$ cat src/rtl/seq_mult_32x32_pkg.sv
// Shared types and widths for the sequential 32x32 multiplier.
package mult_pkg;
    typedef enum logic [1:0] {IDLE, RUN, DONE} state_t;

    localparam int OP_W   = 32;
    localparam int PROD_W = 64;
    localparam int CNT_W  = 5;

    // Count value of the final iteration when no early exit occurs.
    localparam logic [CNT_W-1:0] CNT_LAST = CNT_W'(OP_W - 1);
endpackage

$ cat src/rtl/seq_mult_32x32_csel_add.sv
// 64-bit carry-select adder: each block precomputes both carry-in cases and
// the ripple of block carries only drives the selects.
module csel_add_64 #(
    parameter int W   = 64,
    parameter int BLK = 8
) (
    input  logic [W-1:0] a,
    input  logic [W-1:0] b,
    input  logic         c_in,
    output logic [W-1:0] sum,
    output logic         c_out
);
    localparam int NB = W / BLK;

    logic [NB:0] carry;
    assign carry[0] = c_in;

    for (genvar gi = 0; gi < NB; gi++) begin : g_blk
        logic [BLK:0] s0, s1;
        assign s0 = {1'b0, a[gi*BLK +: BLK]} + {1'b0, b[gi*BLK +: BLK]};
        assign s1 = {1'b0, a[gi*BLK +: BLK]} + {1'b0, b[gi*BLK +: BLK]} + {{BLK{1'b0}}, 1'b1};
        assign sum[gi*BLK +: BLK] = carry[gi] ? s1[BLK-1:0] : s0[BLK-1:0];
        assign carry[gi+1]        = carry[gi] ? s1[BLK]     : s0[BLK];
    end

    assign c_out = carry[NB];
endmodule

$ cat src/rtl/seq_mult_32x32.sv
// Unsigned 32x32 shift-and-add multiplier with valid/ready on both sides,
// reusing one 64-bit carry-select adder for every partial-product add.
module seq_mult_32x32
    import mult_pkg::*;
#(
    parameter bit EARLY_EXIT = 1'b0
) (
    input  logic              clk,
    input  logic              rst_n,
    input  logic              in_valid,
    output logic              in_ready,
    input  logic [OP_W-1:0]   a,
    input  logic [OP_W-1:0]   b,
    output logic              out_valid,
    input  logic              out_ready,
    output logic [PROD_W-1:0] product
);
    state_t              state;
    logic [PROD_W-1:0]   acc;
    logic [PROD_W-1:0]   mcand;
    logic [OP_W-1:0]     mplier;
    logic [CNT_W-1:0]    count;
    logic [PROD_W-1:0]   add_sum;
    logic                add_c_out_unused;
    logic                last_iter;

    // acc never exceeds a*2^count during RUN, so the carry out stays clear.
    csel_add_64 #(.W(PROD_W), .BLK(8)) u_add (
        .a     (acc),
        .b     (mcand),
        .c_in  (1'b0),
        .sum   (add_sum),
        .c_out (add_c_out_unused)
    );

    assign last_iter = (count == CNT_LAST) ||
                       (EARLY_EXIT && ((mplier >> 1) == '0));
    assign product   = acc;

    always_ff @(posedge clk or negedge rst_n) begin
        if (!rst_n) begin
            state     <= IDLE;
            in_ready  <= 1'b1;
            out_valid <= 1'b0;
            acc       <= '0;
            mcand     <= '0;
            mplier    <= '0;
            count     <= '0;
        end else begin
            case (state)
                IDLE: begin
                    if (in_valid && in_ready) begin
                        mcand    <= {{(PROD_W-OP_W){1'b0}}, a};
                        mplier   <= b;
                        acc      <= '0;
                        count    <= '0;
                        in_ready <= 1'b0;
                        state    <= RUN;
                    end
                end
                RUN: begin
                    if (mplier[0])
                        acc <= add_sum;
                    mcand  <= mcand << 1;
                    mplier <= mplier >> 1;
                    count  <= (count == CNT_LAST) ? count : count + 1'b1;
                    if (last_iter) begin
                        out_valid <= 1'b1;
                        state     <= DONE;
                    end
                end
                DONE: begin
                    if (out_valid && out_ready) begin
                        out_valid <= 1'b0;
                        in_ready  <= 1'b1;
                        state     <= IDLE;
                    end
                end
                default: begin
                    out_valid <= 1'b0;
                    in_ready  <= 1'b1;
                    state     <= IDLE;
                end
            endcase
        end
    end
endmodule
$ cat config.mk
export PLATFORM = asap7
export DESIGN_NAME = seq_mult_32x32
export DESIGN_NICKNAME = d
export VERILOG_FILES = /design/src/rtl/seq_mult_32x32_pkg.sv /design/src/rtl/seq_mult_32x32_csel_add.sv /design/src/rtl/seq_mult_32x32.sv
export SDC_FILE = /design/constraint.sdc
export NUM_CORES = 1
export LEC_CHECK = 0
export BUFFER_PORTS_ARGS = -buffer_cell BUFx2_ASAP7_75t_R
export CORE_AREA = 1 1 20.8 21
export CORNER = BC
export CTS_CLUSTER_DIAMETER = 40
export DETAILED_ROUTE_END_ITERATION = 8
export DIE_AREA = 0 0 21.8 22
export PLACE_DENSITY = 0.73
export SLEW_MARGIN = 20
export SYNTH_ARGS = -nofsm -noshare
export SYNTH_HDL_FRONTEND = slang
export SYNTH_SLANG_ARGS = --single-unit
$ cat constraint.sdc
# times in ps, capacitances in fF
create_clock -name clk -period 939 [get_ports clk]
set_input_delay 187.8 -clock clk [delete_from_list [all_inputs] [get_ports clk]]
set_output_delay 187.8 -clock clk [all_outputs]
set_load 5 [all_outputs]
==> impl_metrics.json, run 1 <==
{
  "synthFlopType": "DFFASRHQNx1_ASAP7_75t_R",
  "async_flop_share_pct": 100,
  "worst-setup-path-type": "register to register",
  "total_negative_setup_slacks_ps": 0,
  "via_count_of_the_first_global_routing_pass": 9951,
  "cts_max_path_buffers": 2,
  "fin_worst_skew_ps": 5.75,
  "m2_length_mm": 1.22,
  "clk_latency_ps": 66,
  "cts_root_buf": "BUFx4_ASAP7_75t_R",
  "htree_levels": 4,
  "leakage_power_of_the_design_uw": 0.118,
  "holdCritPathClass": "register to register",
  "min_from": "mcand[37]",
  "groute.usage.overall_pct": 8.16,
  "fin_area_sq_um": 182,
  "worst_setup_hold_path_clk_slew_ps": 15,
  "worstReg2RegStart": "mcand[32]",
  "worst_setup_path_start_kind": "register",
  "avgViaCountPerCell": 7.28,
  "min_path_cells": 1,
  "routedWlPerCell_um": 2.16,
  "yosys.cell_count.top_type": "DFFASRHQNx1_ASAP7_75t_R",
  "number_of_top_level_pins": 134,
  "grt_overflow_total": 0,
  "num-nets-final": 1402,
  "p_per_area_mw_per_mm2": 2570,
  "tightestPinTransition_ps": 191,
  "area_growth_from_synthesis_to_final_layout_pct": 14.7,
  "netlist-cell-type-count": 38,
  "drt-total-wl_mm": 3.17,
  "final_antenna_net_count": 0,
  "rows": 73,
  "maxCapViolations": 0,
  "max_freq_ghz": 2.11,
  "yosys_warning_total": 1,
  "grt_start_max_net_pins": 122,
  "cts_hold_buffers": 0,
  "netlist_top_cells_count": "DFFASRHQNx1_ASAP7_75t_R, INVx1_ASAP7_75t_R, NAND2x1_ASAP7_75t_R",
  "reg2regPathDepth": 18,
  "critical_path_required_ps": 990,
  "clock_tree_from_tritoncts": "built",
  "port-buffer-count": 133,
  "syn_avg_cell_area_sq_um": 0.152,
  "placed_cell_area_sq_um": 176,
  "route.detailed.drc": 0,
  "worst_ep_arrival_time_ps": 525,
  "final_util_pct": 46.7,
  "wl_m4_um": 349,
  "fp.dieArea_sq_um": 480,
  "worstPathCellList": "OR2x2 -> MAJx2 -> MAJx2 -> MAJx2 -> MAJx2 -> INVx1 -> FAx1 -> INVx1 -> FAx1 -> OR5x1 -> OR3x1 -> OR2x2 -> AO21x1 -> AO21x1 -> AND2x2 -> OR4x1 -> XOR2x2 -> AO22x2",
  "setup.worst_path.end_class": "register",
  "worst_hold_path_endpoint": "mcand[37]",
  "num_vias": 10700,
  "ff2ff_setup_slack_ps": 465,
  "final.min_clock_period_ps": 474,
  "cts-resized-gates": 0,
  "slowest_delay_ps": 55,
  "ys_top_cells_by_area": "DFFASRHQNx1_ASAP7_75t_R, XNOR2x2_ASAP7_75t_R, OA211x2_ASAP7_75t_R",
  "antenna-diode-count": 0,
  "yosys.area.top_type": "DFFASRHQNx1_ASAP7_75t_R",
  "dp_slack_ps": 469,
  "critical-path-slowest-cell": "DFFASRHQNx1_ASAP7_75t_R",
  "post_cts.repair.setup_buffers": 0,
  "vdd.ir_drop.worst_mv": 1.29,
  "filler_cells_inserted": 1936,
  "final.hold.worst_slack_ps": 38.8,
  "unrepaired_setup_endpoints_after_global_routing": "false",
  "routabilityCongestion": 0.554,
  "layout_worst_path_cycle_share_pct": 50.5,
  "placeableCoreArea_sq_um": 390,
  "post_synth_inst_count": 1042,
  "synth_top_area_share_pct": 40.4,
  "first_pass_grt_wire_length_mm": 5.08,
  "die_h_um": 22,
  "synth_area_sq_um": 158,
  "first_pass_iters": 4,
  "worst_slack_ps": 465,
  "finalSetupViolations": 0,
  "dieWidth_um": 21.8,
  "run_status": "complete, no violations",
  "initial_core_util_pct": 40.7,
  "worst-path-max-fanout": 6,
  "timing.rr.end": "product[54]",
  "synth.yosys.seq_area_share_pct": 40.4,
  "final_hold_fails": 0,
  "timing.slew.headroom_pct": 40.2,
  "violation_count_after_the_first_detailed_route_iteration": 314,
  "cts_inserted_buffers": 17,
  "cts.sink_count": 169,
  "wl_m3_mm": 1.53,
  "post_route_cells_drive_above_1_share_pct": 36.0,
  "cpMostUsedCell": "MAJx2_ASAP7_75t_R",
  "synth-seq-cells": 169,
  "place_hpwl_mm": 2.31,
  "drv_slew": 0
}
==> cells by family (layout without fill, tap and decap cells) <==
kind of cell,count (synthesis),after routing,share of synthesized area [%]
buffers and inverters,175,286,6.00
AO/OA/AOI/OAI,315,315,23.8
adder cells (fa/ha/maj),65,65,6.58
flip-flops,169,169,40.4
XOR/XNOR,112,112,11.4
AND/OR/NAND/NOR,205,205,11.8
other,1,169,0.0276
==> worst max path at each step <==
stage	from	end	depth (start not counted)
2_1_floorplan	mcand[32]	product[54]	18
3_3_place_gp	mcand[32]	product[54]	18
3_5_place_dp	mcand[32]	product[54]	18
4_1_cts	mcand[32]	product[54]	18
5_1_grt	mcand[32]	product[54]	18
6_report	mcand[32]	product[54]	18
==> where the power goes <==
group | internal (uW) | switching [uW] | leakage, uW | total [uW]
combinational | 7.35 | 15.7 | 0.0931 | 23.1
sequential | 197 | 0 | 0.0199 | 197
clock | 129 | 118 | 0.00476 | 247
==> cell usage in the layout (no fill, tap or decap), types with 37 or more instances in the layout <==
cell	instances
MAJx2_ASAP7_75t_R	39
DFFASRHQNx1_ASAP7_75t_R	169
XOR2x2_ASAP7_75t_R	39
NAND2x1_ASAP7_75t_R	78
OA211x2_ASAP7_75t_R	71
INVx1_ASAP7_75t_R	115
TIEHIx1_ASAP7_75t_R	169
AOI21x1_ASAP7_75t_R	64
XNOR2x2_ASAP7_75t_R	71
AO21x1_ASAP7_75t_R	37
BUFx2_ASAP7_75t_R	132
==> critical path: cells and delay by family, from the launching register on <==
kind | cells | cell delay, ps
buf+inv | 2 | 21
fa+ha+maj | 6 | 139
simple gates | 6 | 158
compound gates | 3 | 56
flops | 1 | 55
xor+xnor | 1 | 27
==> final cells by class <==
type / count / area (sq um) / area share [%]
sequential: 169 / 64.1 / 35.2
timing repair buffer: 139 / 10.3 / 5.66
tap: 146 / 4.26 / 2.34
clock buffer: 20 / 4.01 / 2.20
clock inverter: 12 / 1.82 / 1.00
inverter: 115 / 5.03 / 2.77
tie: 169 / 7.39 / 4.06
multi-input combinational: 697 / 85.0 / 46.7
==> layer usage <==
layer / vias up / track usage, % / share of wire, %
M7: - / 0 / 0
M6: 0 / 0 / 0
M5: 2 / 1.95 / 2.2
M4: 77 / 3.16 / 11
M3: 579 / 15.8 / 48
M2: 6120 / 19.1 / 39
M1: 3900 / - / -
==> metrics by stage <==
step | power (uW) | instances
floorplan | 212 | 1210
global placement | 225 | 1435
detailed placement | 225 | 1435
CTS | 471 | 1467
global route | 481 | 1467
finish | 467 | 1467
==> sequential cells by signal (all words and copies together) (netlist names) <==
signal,flops
mcand,64
product,64
mplier,32
count,5
state,2
in_ready,1
out_valid,1
Power figures use the tool's default switching activity.
==> run 2, diff against run 1 <==
ABC_AREA = 1   (was not set)
CORE_AREA = 1 1 21.3 21.5   (was 1 1 20.8 21)
DIE_AREA = 0 0 22.3 22.5   (was 0 0 21.8 22)
PLACE_DENSITY = 0.72   (was 0.73)
clock period = 490 ps   (was 939 ps; I/O delays follow)
==> run 2 against run 1 <==
Global-route usage rose by 0.14 points. Clock skew fell by 1.1 ps. Combinational power rose to 90 times the previous value. Final area rose by 5.1%. Routed wire length rose by 5.4%. Clock power rose by 85%. Sequential cell count did not move. Sequential share of layout area fell by 1.7 points. Worst hold slack improved by 0.25 ps. Total power rose to 7.4 times the previous value.
==> impl_metrics.json, run 2 <==
{
  "multi_input_area_sq_um": 87.1,
  "min_path_cells": 1,
  "grt_start_max_net_pins": 113,
  "worstReg2RegStart": "mcand[24]",
  "wl_m3_mm": 1.70,
  "htree_levels": 4,
  "post_synth_inst_count": 1241,
  "leakage_power_of_the_design_uw": 0.0941,
  "clk_latency_ps": 66,
  "setup.worst_path.end_class": "register",
  "placeableCoreArea_sq_um": 410,
  "p_per_area_mw_per_mm2": 18100,
  "min_from": "product[38]",
  "final_antenna_net_count": 0,
  "dpl.cell_count": 1647,
  "power_uw": 3460,
  "num-nets-final": 1611,
  "grt_overflow_total": 0,
  "layoutNonFillerInstCount": 1680,
  "cts_hold_buffers": 0,
  "fin_worst_skew_ps": 4.62,
  "violation_count_after_the_first_detailed_route_iteration": 254,
  "m2_length_mm": 1.23,
  "final.hold.worst_slack_ps": 39.1,
  "yosys.cell_count.top_type": "INVx1_ASAP7_75t_R",
  "maxCapViolations": 0,
  "wl_m4_um": 326,
  "num_vias": 11500,
  "worst-setup-path-type": "register to register",
  "first_pass_grt_wire_length_mm": 5.40,
  "worst-path-max-fanout": 11,
  "antenna-diode-count": 0,
  "place_hpwl_mm": 2.43,
  "syn_avg_cell_area_sq_um": 0.134,
  "cts.sink_count": 169,
  "synth-seq-cells": 169,
  "highest_count_cells_in_the_layout_ignoring_fill_and_taps": "INVx1_ASAP7_75t_R, DFFASRHQNx1_ASAP7_75t_R, TIEHIx1_ASAP7_75t_R",
  "mostFrequentLayoutCell": "INVx1_ASAP7_75t_R",
  "routedWlPerCell_um": 1.99,
  "total_negative_setup_slacks_ps": 0,
  "synthAdderAreaFrac_pct": 3.58,
  "final_hold_fails": 0,
  "synth-compound-area-share_pct": 25.3,
  "finalSetupViolations": 0,
  "routabilityCongestion": 0.554,
  "dp_slack_ps": 62.4,
  "synth_xor_area_share_pct": 7.43,
  "die_h_um": 22.5,
  "avgViaCountPerCell": 6.86,
  "async_flop_share_pct": 100,
  "reg2regPathDepth": 19,
  "worst_hold_path_endpoint": "product[38]",
  "final.min_clock_period_ps": 432,
  "clock_tree_from_tritoncts": "built",
  "ys_top_cells_by_area": "DFFASRHQNx1_ASAP7_75t_R, INVx1_ASAP7_75t_R, XOR2x2_ASAP7_75t_R",
  "first_pass_iters": 4,
  "worst_slack_ps": 57.5,
  "timing.rr.end": "product[63]",
  "cts_inserted_buffers": 17,
  "tightestPinTransition_ps": 236,
  "initial_core_util_pct": 40.6,
  "netlist-cell-type-count": 33,
  "vdd.ir_drop.worst_mv": 4.76,
  "final-seq-area_sq_um": 64.1,
  "yosys.area_share.simple_pct": 16.0,
  "drt-total-wl_mm": 3.34,
  "timing.slew.headroom_pct": 26.3,
  "cts_max_path_buffers": 2,
  "synth_top_area_share_pct": 38.5,
  "cts_root_buf": "BUFx4_ASAP7_75t_R",
  "filler_cells_inserted": 2106,
  "area_growth_from_synthesis_to_final_layout_pct": 14.8,
  "post_cts.repair.setup_buffers": 0,
  "groute.usage.overall_pct": 8.30,
  "yosys_warning_total": 1,
  "synthFlopType": "DFFASRHQNx1_ASAP7_75t_R",
  "yosys.area.top_type": "DFFASRHQNx1_ASAP7_75t_R",
  "holdCritPathClass": "register to register",
  "max_freq_ghz": 2.31,
  "ff2ff_setup_slack_ps": 58,
  "cts-resized-gates": 0,
  "unrepaired_setup_endpoints_after_global_routing": "false",
  "route.detailed.drc": 0,
  "layout_worst_path_cycle_share_pct": 88.3,
  "fp.dieArea_sq_um": 502,
  "via_count_of_the_first_global_routing_pass": 10900,
  "critical_path_required_ps": 540,
  "post_route_cells_drive_above_1_share_pct": 21.9,
  "worst_setup_hold_path_clk_slew_ps": 14,
  "worst_setup_path_start_kind": "register",
  "dieWidth_um": 22.3,
  "run_status": "complete, no violations",
  "synth_area_sq_um": 166,
  "netlist_top_cells_count": "INVx1_ASAP7_75t_R, DFFASRHQNx1_ASAP7_75t_R, NOR2x1_ASAP7_75t_R",
  "worst_ep_arrival_time_ps": 482,
  "drv_slew": 0,
  "port-buffer-count": 133,
  "synth_comb_area_leader": "compound AO/OA/AOI/OAI gates",
  "number_of_top_level_pins": 134,
  "synth.yosys.seq_area_share_pct": 38.5,
  "rows": 75
}
run 2: cell types whose count changed after synthesis, sizes merged, moves of 25 or more:
| cell | delta |
|---|---|
| MAJ | -34 |
| INV | +136 |
| NAND2 | +25 |
| XNOR2 | -62 |
| OA211 | -71 |
| XOR2 | +27 |
| AO32 | +40 |
| AOI211 | +49 |
| NOR2 | +104 |
| OAI22 | -26 |
| AO21 | +78 |
| AOI21 | -33 |
run 2: stage by stage:
step | area, sq um | utilization (%)
finish | 191 | 46.6
detailed placement | 185 | 45.1
global route | 191 | 46.6
CTS | 191 | 46.5
floorplan | 174 | -
global placement | 185 | 45.1
run 2: final cells by class:
cell class	instances	share of cell area (%)
multi-input cells	764	45.6
well taps	150	2.29
inverters	251	5.81
flip-flops and latches	169	33.5
tie cells	169	3.87
clock buffers	18	1.88
clock inverters	14	1.15
repair buffers	145	5.88
run 2: worst max-delay path: stages (launching register included):
cell and delay (ps):
DFFASRHQNx1_ASAP7_75t_R 54, NOR2x1_ASAP7_75t_R 17, FAx1_ASAP7_75t_R 22, INVx1_ASAP7_75t_R 16
OA21x2_ASAP7_75t_R 21, OAI21x1_ASAP7_75t_R 12, INVx1_ASAP7_75t_R 7, AND2x2_ASAP7_75t_R 15
OAI22x1_ASAP7_75t_R 10, FAx1_ASAP7_75t_R 16, INVx1_ASAP7_75t_R 13, FAx1_ASAP7_75t_R 42
AND3x1_ASAP7_75t_R 24, AOI21x1_ASAP7_75t_R 23, OAI21x1_ASAP7_75t_R 16, AOI21x1_ASAP7_75t_R 26
INVx3_ASAP7_75t_R 22, NAND2x2_ASAP7_75t_R 28, AOI21x1_ASAP7_75t_R 12, OAI21x1_ASAP7_75t_R 12
run 2: worst max path at each step:
stage	end	cells after the start	slack, ps	start
2_1_floorplan	product[61]	18	82	product[25]
3_3_place_gp	product[63]	19	73	mcand[24]
3_5_place_dp	product[63]	19	62	mcand[24]
4_1_cts	product[63]	19	58	mcand[24]
5_1_grt	product[63]	19	37	mcand[24]
6_report	product[63]	19	58	mcand[24]
run 2: kinds of logic after synthesis:
kind of cell | count (synthesis)
simple gates | 293
fa+ha+maj | 31
buf+inv | 307
compound gates | 363
flops | 169
other cells | 1
xor+xnor | 77
run 2: power breakdown:
part / leakage (uW) / internal [uW] / switching [uW]
registers: 0.0183 / 724 / 200
clock network: 0.00449 / 228 / 229
logic: 0.0713 / 880 / 1200
total: 0.0941 / 1830 / 1630
run 2: routing by layer:
layer  up-vias  global-route usage (%)  share of wire, %
M1        4363                       -                 -
M5           0                    2.03               2.6
M6           0                       0                 0
M2        6504                    18.5                37
M7           -                       0                 0
M3         563                    17.2                51
M4          98                    2.79               9.8
